**config.mk**
```make
export PLATFORM = asap7
export DESIGN_NAME = alu_share_ctrl
export DESIGN_NICKNAME = d
export VERILOG_FILES = /design/src/rtl/alu_share_ctrl.sv
export SDC_FILE = /design/constraint.sdc
export NUM_CORES = 1
export LEC_CHECK = 0
export ABC_AREA = 1
export BUFFER_PORTS_ARGS = -buffer_cell BUFx2_ASAP7_75t_R
export CORE_MARGIN = 1
export CORE_UTILIZATION = 30
export CORNER = BC
export DETAILED_ROUTE_END_ITERATION = 10
export MAX_ROUTING_LAYER = M5
export PLACE_DENSITY = 0.64
export SLEW_MARGIN = 20
export SYNTH_ARGS = -nofsm -noshare
export SYNTH_HDL_FRONTEND = slang
export SYNTH_SLANG_ARGS = --single-unit
```
**constraint.sdc**
```tcl
# times in ps, capacitances in fF
create_clock -name clk -period 258 [get_ports clk]
set_input_delay 38.7 -clock clk [delete_from_list [all_inputs] [get_ports clk]]
set_output_delay 38.7 -clock clk [all_outputs]
set_load 5 [all_outputs]
```
**src/rtl/alu_share_ctrl.sv**
```systemverilog
`default_nettype none
// ============================================================================
// Module   : alu_share_ctrl
// Purpose  : Time-shares one ALU between two requesters using round-robin
//            arbitration, and returns tagged results over valid/ready.
// Revision : 1.0 - initial release
// ============================================================================
module alu_share_ctrl #(
    parameter int WIDTH       = 32,
    parameter int EXEC_CYCLES = 1
) (
    input  logic             clk,
    input  logic             reset,
    input  logic             req0_valid,
    output logic             req0_ready,
    input  logic [WIDTH-1:0] req0_a,
    input  logic [WIDTH-1:0] req0_b,
    input  logic [2:0]       req0_op,
    input  logic             req1_valid,
    output logic             req1_ready,
    input  logic [WIDTH-1:0] req1_a,
    input  logic [WIDTH-1:0] req1_b,
    input  logic [2:0]       req1_op,
    output logic [WIDTH-1:0] alu_a,
    output logic [WIDTH-1:0] alu_b,
    output logic [2:0]       alu_op,
    input  logic [WIDTH-1:0] alu_z,
    output logic             rsp_valid,
    input  logic             rsp_ready,
    output logic [WIDTH-1:0] rsp_data,
    output logic             rsp_id,
    output logic             rsp_err,
    output logic             busy
);

    localparam logic [1:0] c_st_idle  = 2'd0;
    localparam logic [1:0] c_st_exec  = 2'd1;
    localparam logic [1:0] c_st_resp  = 2'd2;

    localparam logic [3:0] c_cnt_load = 4'(EXEC_CYCLES - 1);

    localparam logic [2:0] c_op_and   = 3'b000;
    localparam logic [2:0] c_op_or    = 3'b001;
    localparam logic [2:0] c_op_add   = 3'b010;
    localparam logic [2:0] c_op_sub   = 3'b110;
    localparam logic [2:0] c_op_slt   = 3'b111;

    logic [1:0]       r_state;
    logic [1:0]       w_state_nxt;
    logic             r_rr_ptr;
    logic             r_id;
    logic [3:0]       r_cnt;

    logic             w_grant0;
    logic             w_grant1;
    logic             w_accept;
    logic             w_sel_id;
    logic [WIDTH-1:0] w_sel_a;
    logic [WIDTH-1:0] w_sel_b;
    logic [2:0]       w_sel_op;
    logic             w_op_legal;
    logic             w_rsp_fire;

    // Grants exist only in IDLE; rr_ptr breaks ties when both are valid.
    always_comb begin
        w_grant0 = 1'b0;
        w_grant1 = 1'b0;
        if (r_state == c_st_idle) begin
            if (req0_valid && req1_valid) begin
                w_grant0 = ~r_rr_ptr;
                w_grant1 = r_rr_ptr;
            end else begin
                w_grant0 = req0_valid;
                w_grant1 = req1_valid;
            end
        end
    end

    assign req0_ready = w_grant0;
    assign req1_ready = w_grant1;

    assign w_accept   = (req0_valid && w_grant0) || (req1_valid && w_grant1);
    assign w_sel_id   = w_grant1;
    assign w_sel_a    = w_grant1 ? req1_a  : req0_a;
    assign w_sel_b    = w_grant1 ? req1_b  : req0_b;
    assign w_sel_op   = w_grant1 ? req1_op : req0_op;
    assign w_rsp_fire = rsp_valid && rsp_ready;
    assign busy       = (r_state != c_st_idle);

    always_comb begin
        case (w_sel_op)
            c_op_and, c_op_or, c_op_add, c_op_sub, c_op_slt: w_op_legal = 1'b1;
            default:                                          w_op_legal = 1'b0;
        endcase
    end

    always_comb begin
        w_state_nxt = r_state;
        case (r_state)
            c_st_idle: begin
                if (w_accept) begin
                    w_state_nxt = w_op_legal ? c_st_exec : c_st_resp;
                end
            end
            c_st_exec: begin
                if (r_cnt == 4'd0) begin
                    w_state_nxt = c_st_resp;
                end
            end
            c_st_resp: begin
                if (w_rsp_fire) begin
                    w_state_nxt = c_st_idle;
                end
            end
            default: w_state_nxt = c_st_idle;
        endcase
    end

    always_ff @(posedge clk or posedge reset) begin
        if (reset) begin
            r_state <= c_st_idle;
        end else begin
            r_state <= w_state_nxt;
        end
    end

    // Illegal ops skip the ALU entirely, so alu_* keep their previous values.
    always_ff @(posedge clk or posedge reset) begin
        if (reset) begin
            r_rr_ptr  <= 1'b0;
            r_id      <= 1'b0;
            r_cnt     <= 4'd0;
            alu_a     <= '0;
            alu_b     <= '0;
            alu_op    <= 3'b000;
            rsp_valid <= 1'b0;
            rsp_data  <= '0;
            rsp_id    <= 1'b0;
            rsp_err   <= 1'b0;
        end else begin
            case (r_state)
                c_st_idle: begin
                    if (w_accept) begin
                        r_rr_ptr <= ~w_sel_id;
                        r_id     <= w_sel_id;
                        if (w_op_legal) begin
                            alu_a  <= w_sel_a;
                            alu_b  <= w_sel_b;
                            alu_op <= w_sel_op;
                            r_cnt  <= c_cnt_load;
                        end else begin
                            rsp_valid <= 1'b1;
                            rsp_data  <= '0;
                            rsp_id    <= w_sel_id;
                            rsp_err   <= 1'b1;
                        end
                    end
                end
                c_st_exec: begin
                    if (r_cnt != 4'd0) begin
                        r_cnt <= r_cnt - 4'd1;
                    end else begin
                        rsp_valid <= 1'b1;
                        rsp_data  <= alu_z;
                        rsp_id    <= r_id;
                        rsp_err   <= 1'b0;
                    end
                end
                c_st_resp: begin
                    if (w_rsp_fire) begin
                        rsp_valid <= 1'b0;
                    end
                end
                default: ;
            endcase
        end
    end

endmodule
`default_nettype wire

```
======== Word-level counts from Yosys, hierarchy flattened ========
Index checks and enable logic that the tools add are counted.
word-level totals
  input bits .............................. 171
  bits in registers ....................... 110
  logic and storage cells ................. 78
  output and inout port bits .............. 105
cells by class
  muxes and demuxes ....................... 32
  equal/unequal tests ..................... 13
  bitwise logic cells ..................... 2
  reduce and logical (&&, ||, !) cells .... 19
  add/sub/neg operators ................... 1
operator list
  cell                   count
  $mux W32               5
  $pmux W32 S2           1
  $ne A2 B2 Y1 const B   7
  $mux W1                13
  $mux W4                3
  $mux W2                4
  $pmux W4 S2            1
  $reduce_and A4 Y1      2
  $eq A3 B3 Y1 const B   2
  $pmux W2 S3            1
  $reduce_and A3 Y1      2
  $reduce_and A5 Y1      1
  $reduce_or A5 Y1       1
  $logic_and A1 B1 Y1    4
  $logic_not A4 Y1       1
  $pmux W1 S2            2
  $reduce_bool A2 Y1     2
  $reduce_bool A4 Y1     1
  $sub A4 B1 Y4 const B  1
  $eq A3 B1 Y1 const B   1
  $eq A3 B2 Y1 const B   1
  $logic_not A3 Y1       1
  $mux W3                1
  $pmux W1 S3            1
  other kinds (7)        8

======== Logic depth before layout (Yosys ltp) ========
Gate-level depths: netlist (run 1).
  word-level depth ........................ 10
  depth in mapped cells ................... 11
  mapped depth without buffers ............ 9

======== Least setup slack after synthesis (run 1) ========
No wires, ideal clock.
  path kind ............................... register -> register
  start point ............................. reg r_state[1]
  end point ............................... reg rsp_data[0]
  library setup time ...................... 15.3 ps
  path slack .............................. 12.2 ps
  data required time ...................... 242.7 ps
  clock period less this slack ............ 245.8 ps
  stages on the path, launching flop included .. 11
  data arrival time ....................... 230.6 ps
  path buffers ............................ 2
  cell sequence ........................... DFFASRHQNx1 > INVx2 > NOR2x1 > INVx1 > AO21x1 > BUFx3 > AND3x1 > INVx1 > NOR2x1 > BUFx3 > OAI21x1
on the way
  longest elaborated chain between the ends .. 8
  elaborated cells between the ends (all ways) .. 21
  those cells by class .................... eq/ne: 8; mux: 5; reduce/logical: 8
RTL lines
  item                                  line     source
  start: declaration                    48       logic [1:0] r_state;
  start signal: assignment              121      r_state <= c_st_idle;
  start signal: assignment              123      r_state <= w_state_nxt;
  $logic_not A2 Y1                      68, 141
  $mux W1                               68       if (r_state == c_st_idle) begin
  $mux W3                               86       assign w_sel_op = w_grant1 ? req1_op : req0_op;
  $eq A3 B1 Y1 (tied with other cells)  91       case (w_sel_op)
  $reduce_or A5 Y1                      91
  $mux W1                               91
  $ne A2 B2 Y1 (no line)                --
  $reduce_and A4 Y1 (no line)           --
  end signal: assignment                164      rsp_data <= alu_z;
  end: declaration                      30       output logic [WIDTH-1:0] rsp_data,
Several ways; a longest one is shown, not always the timed one.
A chain may end at the register's enable or synchronous reset.

======== Worst setup path in the final report (run 1) ========
  start point ............................. reg r_state[1]
  end point ............................... reg alu_b[19]
on the way
  longest elaborated chain between the ends .. 7
  elaborated cells between the ends (all ways) .. 16
  those cells by class .................... eq/ne: 4; mux: 5; reduce/logical: 7
RTL lines
  item                                  line     source
  $logic_not A2 Y1 *                    68, 141
  $mux W1                               68
  $mux W3                               86
  $eq A3 B1 Y1 (tied with other cells)  91
  $reduce_or A5 Y1                      91
  $mux W1                               91
  $reduce_and A3 Y1 (no line)           --
  end signal: assignment                148      alu_b <= w_sel_b;
  end: declaration                      25       output logic [WIDTH-1:0] alu_b,
Mark *: on every way between the ends. The rest lies on a longest branch, timed or not.

==> run metrics, run 1 <==
Crit Path Class=flip-flop to flip-flop; die area=388 um^2; Final ANT Viol Nets=0; wire per inst=1.86 um; Area contributors post-synth=DFFASRHQNx1 (44%), OAI21x1 (14%), NAND3x1 (7.2%); Max Root-Sink Buffers=2; total grt overflow=0; largest net degree at the start of global routing=66; Worst Hold End=rsp_data[10]; reg-to-reg endpoint=alu_b[19]; proportion of layout cells with a drive suffix above 1=34.1%; FF-to-FF Start=r_state[1]; Synth warnings=1; Initial Utilization=30.3%; ANT cells=0; Yosys cell types=21; fin crit period=249 ps; Yosys reg bits=110; logic gate share of total power=59.9%; CP max FO=64; H-Tree Depth=3; Pleak=60.8 nW; Worst-Skew Late Latency=52 ps; CTS tree=done; count of pins over their slew limit=0; Vias/cell=6.11; number of nets in the layout=1,266; Setup Total Neg Slack=0 ps; io pins=276; gpl congestion=0.603; routed via count=7,511; clk_skew=4.67 ps; Post-Syn Area=94.0 um^2; Worst Path Arrival=286 ps; IO Port Bufs=275; switching power=0.00207 W; pwr/cell area=32,500 nW/um^2; CP startpoint kind=flip-flop; Tightest Pin Transition=164 ps; Pre-antenna DRT Iters=4; TritonCTS Buffers=9; post-synth top area share=44.4%; CTS resizes=0; Hold/Removal Path Class=primary input to flip-flop; worst-case reg-to-reg path depth=7; M3 routed WL=1070 um; FMAX=4.02 GHz; sequential power share=30.7%; relative slew slack=48.9%; status=complete, no violations; Reg2Reg Setup Slack=9 ps; Final Cycle Share=96.5%; Worst Path Required=295 ps; WHS Path Cells=3; total power=0.00412 W; Sink Count=110; drt drc=0; Clock transition at path regs=26 ps; crit end category=flip-flop; Worst VDD drop=7.57 mV; Final Setup Violations=0; vias in the first global route=7,176; Synth area leader=DFFASRHQNx1; Synth Instances=686; first-pass GRT wire length=3590 um; hold_sp=alu_z[10]; M4 wire length=195 um; GRT Util Overall=9.35%; Die H=19.7 um; Core ar.=310 um^2; DRT iter0 DRCs=192; Syn Area/Cell=0.137 um^2; HPWL after DPL=1810 um; switching part of the total=50.2%; max-cap violations=0; RSZ-0062 raised after global routing=no; CTS root buf=BUFx4; FF/Latch Area=41.7 um^2; area occupied by multi-input gates=42.6 um^2; Int Pwr=0.00205 W; width of the die=19.7 um; sequential fraction of the synthesis area=44.4%; Layout area overhead=34.7%; FILL cells=1,609; Post-Route WL=2290 um; std cell rows=65; WL M2=827 um; Clk pwr share=9.4%; final hold violation count=0
flip-flops by register name, summed over array words and instances, names as in the netlist:
register / flops
rsp_valid: 1
rsp_data: 32
rsp_err: 1
alu_a: 32
alu_op: 3
r_cnt: 4
r_state: 2
r_rr_ptr: 1
rsp_id: 1
alu_b: 32
r_id: 1
per-layer routing:
| metal | global-route usage (%) | part of all wire, % | up-vias |
|---|---|---|---|
| M1 | - | - | 2902 |
| M2 | 15.5 | 36 | 3953 |
| M3 | 14.0 | 47 | 473 |
| M4 | 2.13 | 8.5 | 183 |
| M5 | 3.55 | 8.6 | 0 |
| M6 | - | 0 | 0 |
| M7 | - | 0 | - |
how the worst max path moves through the flow:
| stage | from | slack [ps] | endpoint | depth (start not counted) |
|---|---|---|---|---|
| after floorplan | r_state[1] | 12 | rsp_data[0] | 10 |
| after global placement | req1_valid | 8 | alu_b[10] | 12 |
| after detailed placement | req1_valid | 5 | alu_b[10] | 12 |
| after CTS | r_state[1] | 5 | alu_b[14] | 10 |
| after global routing | r_state[1] | 1 | alu_b[10] | 10 |
| final | r_state[1] | 9 | alu_b[19] | 7 |
layout make-up:
| type | instances | share of cell area (%) |
|---|---|---|
| Multi-Input combinational cell | 403 | 33.6 |
| Clock inverter | 4 | 0.495 |
| Clock buffer | 12 | 1.15 |
| Timing Repair Buffer | 337 | 20.6 |
| Sequential cell | 110 | 32.9 |
| Inverter | 124 | 4.37 |
| Tie cell | 110 | 3.80 |
| Tap cell | 130 | 3.00 |
power by group through the flow:
stage / Clock (W) / Sequential [W] / Combinational [W]
finish: 0.000387 / 0.00126 / 0.00247
global route: 0.000415 / 0.00128 / 0.00257
global placement: 0 / 0.00128 / 0.00245
floorplan: 0 / 0.00126 / 0.00191
detailed placement: 0 / 0.00129 / 0.00247
CTS: 0.000395 / 0.00127 / 0.00248
per-stage QoR:
step                utilization, %  instance area [um^2]  hold slack [ps]  worst slack, ps  std cells
detailed placement            39.4                   122             38.0             5.23       1183
finish                        40.8                   127             1.25             8.97       1230
CTS                           40.7                   126            0.106             5.49       1224
global placement              39.4                   122             37.8             7.62       1183
floorplan                        -                  98.8             36.8             12.2        795
global route                  40.8                   127           0.0175             1.08       1230
synthesized netlist by cell type, drive strengths merged:
library cell,count
OA21,3
OAI21,115
INV,124
AND2,3
OR4,1
AND3,69
TIEHI,1
BUF,48
NAND3,42
AOI21,5
DFFASRHQN,110
AO21,70
NOR2,8
NAND2,87
worst max-delay path, stage by stage (launching register included):
cell and delay, ps:
DFFASRHQNx1 54, NAND2x2 25, INVx5 16, NAND2x2 17
BUFx6f 23, AO21x1 30, NAND2x1 9, OAI21x1 7
kinds of logic after synthesis:
logic type	share of synthesized area (%)
simple gates	23.6
other cells	0.0465
flops	44.4
compound gates	21.7
buf+inv	10.3
cell usage in the layout (no fill, tap or decap):
cell          instances
OA21x2                3
OAI21x1             115
BUFx3                14
AO21x1               70
AND3x1               69
DFFASRHQNx1         110
AND2x2                3
TIEHIx1             110
OR4x1                 1
BUFx12                2
INVx2                 3
NAND2x1              75
BUFx4                 9
BUFx2               306
NAND2x2              12
NOR2x1                8
BUFx6f               18
CKINVDCx5p33          1
INVx5                 4
NAND3x1              42
AOI21x1               5
INVx1               120
what timing repair did:
action | CTS | global route
setup endpoints to repair | 0 | 21
endpoints found under the hold margin | 25 | 5
setup buffers | 0 | 1
hold buffers | 25 | 5
(Power assumes the default switching activity.)
==> run 2, diff against run 1 <==
Settings changed: PLACE_DENSITY 0.64 to 0.56.
==> run metrics, run 2 (same netlist as run 1, synthesis figures left out) <==
CP max FO=23; proportion of layout cells with a drive suffix above 1=33.9%; vias in the first global route=7,219; Final ANT Viol Nets=0; final core utilization=40.5%; final hold violation count=0; biggest regs=alu_a (32), alu_b (32), rsp_data (32); hold_sp=alu_z[2]; gpl congestion=0.593; Vias/cell=6.09; RSZ-0062 raised after global routing=no; critical path startpoint=r_state[1]; wire per inst=1.89 um; dpl cell area=122 um^2; CTS root buf=BUFx4; relative slew slack=59.1%; FF/Latch Area=41.7 um^2; largest net degree at the start of global routing=65; Final Cycle Share=95.7%; Hold/Removal Path Class=primary input to flip-flop; Worst Path Buf+Inv=3; clk_skew=5.71 ps; drt drc=0; CTS Hold Bufs=23; Initial Utilization=30.3%; die area=388 um^2; Layout area overhead=33.6%; FMAX=4.05 GHz; io pins=276; M3 routed WL=1070 um; count of pins over their slew limit=0; sequence of cells on the critical path=NAND2x2, INVx5, NAND3x1, NAND2x1, NAND2x1, AOI21x1, BUFx6f, BUFx6f, NAND2x1, OAI21x1; first-pass GRT wire length=3630 um; Clock transition at path regs=26 ps; setup bufs post-CTS=0; GRT Util Overall=9.43%; FILL cells=1,635; area occupied by multi-input gates=42.6 um^2; Pre-antenna DRT Iters=3; highest-count cells in the layout ignoring fill and taps=BUFx2 (305), INVx1 (120), OAI21x1 (115); HPWL after DPL=1820 um; CP max-delay cell=DFFASRHQNx1; H-Tree Depth=3; Worst Path Arrival=292 ps; Post-Route WL=2320 um; crit end category=flip-flop; slowest stage delay, CP=54 ps; max-cap violations=0; FF-to-FF Start=r_state[1]; Crit Path Class=flip-flop to flip-flop; Worst Path Required=303 ps; Critical Path Most Common Cell=NAND2x1; ANT cells=0; Die H=19.7 um; Worst path top cell family by delay=simple AND/OR/NAND/NOR gates; Pleak=59.7 nW; IO Port Bufs=275; Core ar.=310 um^2; pwr/cell area=32,000 nW/um^2; TritonCTS Buffers=9; status=complete, no violations; M4 wire length=183 um; routed via count=7,468; Tightest Pin Transition=131 ps; Final Instance Area=126 um^2; DRT iter0 DRCs=159; Max Root-Sink Buffers=2; WL M2=892 um; Worst-Skew Late Latency=52 ps; number of nets in the layout=1,264; Worst VDD drop=9.70 mV; std cell rows=65; Final Setup Violations=0; total grt overflow=0; CP startpoint kind=flip-flop; CTS tree=done; Setup Total Neg Slack=0 ps; CTS resizes=0; commonest non-fill, non-tap cell in the layout=BUFx2; Sink Count=110; fin crit period=247 ps; width of the die=19.7 um
==> run 2: cell count changes in the layout (fill, tap and decap cells not counted) <==
cell    change
BUFx12      -2
INVx5       -2
BUFx6f      -6
INVx4       +2
BUFx3       +5
BUFx2       -1
==> run 2: area by class of cell <==
| class | instances | share of cell area (%) |
|---|---|---|
| Clock buffer | 10 | 0.790 |
| Tap cell | 130 | 3.02 |
| Sequential cell | 110 | 33.2 |
| Timing Repair Buffer | 335 | 20.4 |
| Multi-Input combinational cell | 403 | 33.9 |
| Tie cell | 110 | 3.83 |
| Inverter | 124 | 4.40 |
| Clock inverter | 4 | 0.476 |
==> run 2: per-stage QoR <==
stage	setup WS, ps	total power, W	hold WS, ps	std cells
3_5_place_dp	5.84	0.00374	38.0	1183
4_1_cts	14.1	0.00406	0.135	1220
6_report	11.2	0.00402	3.68	1226
5_1_grt	1.92	0.00418	0.0763	1226
3_3_place_gp	8.15	0.00373	37.8	1183
2_1_floorplan	12.2	0.00317	36.8	795
==> run 2: tightest hold or removal path, stage by stage <==
cell	delay, ps
BUFx2	12
NAND3x1	10
OAI21x1	6
==> run 2: final timing paths <==
kind / slack, ps / depth (start not counted) / end
min in group asynchronous: 7 / 2 / rsp_data[9]
worst max-delay path: 11 / 10 / alu_b[18]
worst min register to register: 38 / 1 / rsp_data[16]
worst max register to register: 11 / 10 / alu_b[18]
max in group asynchronous: 182 / 3 / alu_b[28]
worst min-delay path: 4 / 3 / rsp_data[2]
==> run 2: report_power, final <==
part / switching (W) / total, W / internal, W
clock: 0.000220 / 0.000321 / 0.000101
combinational: 0.00159 / 0.00243 / 0.000845
sequential: 0.000240 / 0.00127 / 0.00103
==> run 2: layer usage <==
layer | track usage (%) | vias up | part of all wire [%]
M2 | 15.9 | 4000 | 38
M1 | - | 2896 | -
M7 | - | - | 0
M4 | 2.22 | 181 | 7.9
M3 | 14.1 | 391 | 46
M5 | 3.31 | 0 | 7.7
M6 | - | 0 | 0
==> run 3, diff against run 2 <==
Settings changed: BUFFER_PORTS_ARGS -buffer_cell BUFx2_ASAP7_75t_R to -buffer_cell BUFx3_ASAP7_75t_R.
==> run metrics, run 3 (same netlist as run 1, synthesis figures left out) <==
Final ANT Viol Nets=0; Clock transition at path regs=25 ps; clk_skew=4.73 ps; std cell rows=65; Sink Count=110; count of pins over their slew limit=0; DRT iter0 DRCs=117; CTS resizes=0; gpl congestion=0.588; TritonCTS Buffers=9; sequential power share=29.8%; Setup Total Neg Slack=0 ps; total grt overflow=0; CTS tree=done; vias in the first global route=7,159; Clk pwr share=8.8%; wire per inst=1.94 um; number of nets in the layout=1,267; Vias/cell=6.05; highest-count cells in the layout ignoring fill and taps=BUFx3 (288), INVx1 (120), OAI21x1 (115); Die H=19.7 um; Crit Path Class=flip-flop to flip-flop; RSZ-0062 raised after global routing=no; Hold/Removal Path Class=primary input to flip-flop; Worst VDD drop=8.87 mV; crit end category=flip-flop; H-Tree Depth=3; Worst Path Arrival=292 ps; FILL cells=1,664; HPWL after DPL=1860 um; Final Cycle Share=95.0%; final core utilization=42.2%; largest net degree at the start of global routing=66; GRT Util Overall=9.65%; Worst-Skew Late Latency=52 ps; drt drc=0; Tightest Pin Transition=182 ps; Core ar.=310 um^2; Layout area overhead=39.1%; Final Setup Violations=0; io pins=276; relative slew slack=43.0%; Worst Path Required=305 ps; switching part of the total=49.3%; CTS root buf=BUFx4; CP max FO=65; Int Pwr=0.00215 W; proportion of layout cells with a drive suffix above 1=34.2%; routed via count=7,442; Pleak=66.8 nW; pwr/cell area=32,500 nW/um^2; switching power=0.00209 W; ANT cells=0; status=complete, no violations; max-cap violations=0; area occupied by multi-input gates=42.6 um^2; fin crit period=245 ps; FF/Latch Area=41.7 um^2; biggest regs=alu_a (32), alu_b (32), rsp_data (32); Pre-antenna DRT Iters=3; FMAX=4.08 GHz; logic gate share of total power=61.4%; Post-Route WL=2390 um; IO Port Bufs=275; final hold violation count=0; Initial Utilization=30.3%; commonest non-fill, non-tap cell in the layout=BUFx3; width of the die=19.7 um; die area=388 um^2; first-pass GRT wire length=3690 um; Max Root-Sink Buffers=2; CP startpoint kind=flip-flop
-- run 3: layout make-up --
type / count / share of cell area, %
tap: 130 / 2.90
inverter: 124 / 4.23
timing repair buffer: 338 / 23.0
multi-input combinational: 403 / 32.6
clock inverter: 5 / 0.759
clock buffer: 11 / 0.937
sequential: 110 / 31.9
tie: 110 / 3.68
-- run 3: stage by stage --
| step | instances | hold WS [ps] | instance area, um^2 | power (W) | setup slack, ps |
|---|---|---|---|---|---|
| 6_report | 1231 | 4.25 | 131 | 0.00424 | 13.0 |
| 5_1_grt | 1231 | 0.257 | 131 | 0.00441 | 5.73 |
| 4_1_cts | 1229 | 1.81 | 130 | 0.00428 | 10.3 |
| 3_5_place_dp | 1180 | 38.0 | 126 | 0.00390 | 3.91 |
| 3_3_place_gp | 1180 | 37.9 | 126 | 0.00389 | 8.11 |
| 2_1_floorplan | 795 | 36.8 | 98.8 | 0.00317 | 12.2 |
-- run 3: routing by layer --
metal  track usage (%)  vias to the layer above  wire length [um]  share of wire, %
M7                   -                        -                 0                 0
M6                   -                        0                 0                 0
M5                3.80                        0               211               8.8
M4                2.43                      191               198               8.3
M3                14.0                      400              1070                45
M2                16.3                     3947               907                38
M1                   -                     2904                 -                 -
-- run 3: what timing repair did --
item / 4_1_cts / 5_1_grt
hold endpoints to repair: 50 / 0
setup buffers: 0 / 2
hold buffers: 33 / 0
endpoints found under the setup margin: 0 / 21
-- run 3: power groups by stage --
stage / Combinational, W / Clock [W] / Sequential, W
2_1_floorplan: 0.00191 / 0 / 0.00126
3_3_place_gp: 0.00260 / 0 / 0.00129
3_5_place_dp: 0.00261 / 0 / 0.00129
4_1_cts: 0.00263 / 0.000385 / 0.00127
5_1_grt: 0.00272 / 0.000400 / 0.00129
6_report: 0.00261 / 0.000373 / 0.00126
-- run 3: worst max-delay path, stage by stage, from the launching register on --
cell and delay (ps):
DFFASRHQNx1 52, NAND2x2 21, INVx5 13, BUFx6f 22, AND3x1 34, AO21x1 18
NAND2x1 13, OAI21x1 9
-- run 3: worst paths after layout --
path,from,to,slack [ps],cells after the start
setup / recovery,r_state[0],alu_b[20],13,7
hold / removal,req1_op[0],alu_op[0],4,3
setup reg to reg,r_state[0],alu_b[20],13,7
hold reg to reg,alu_b[21],alu_b[21],38,1
max in group asynchronous,reset,alu_a[0],174,4
min in group asynchronous,reset,alu_b[21],9,3
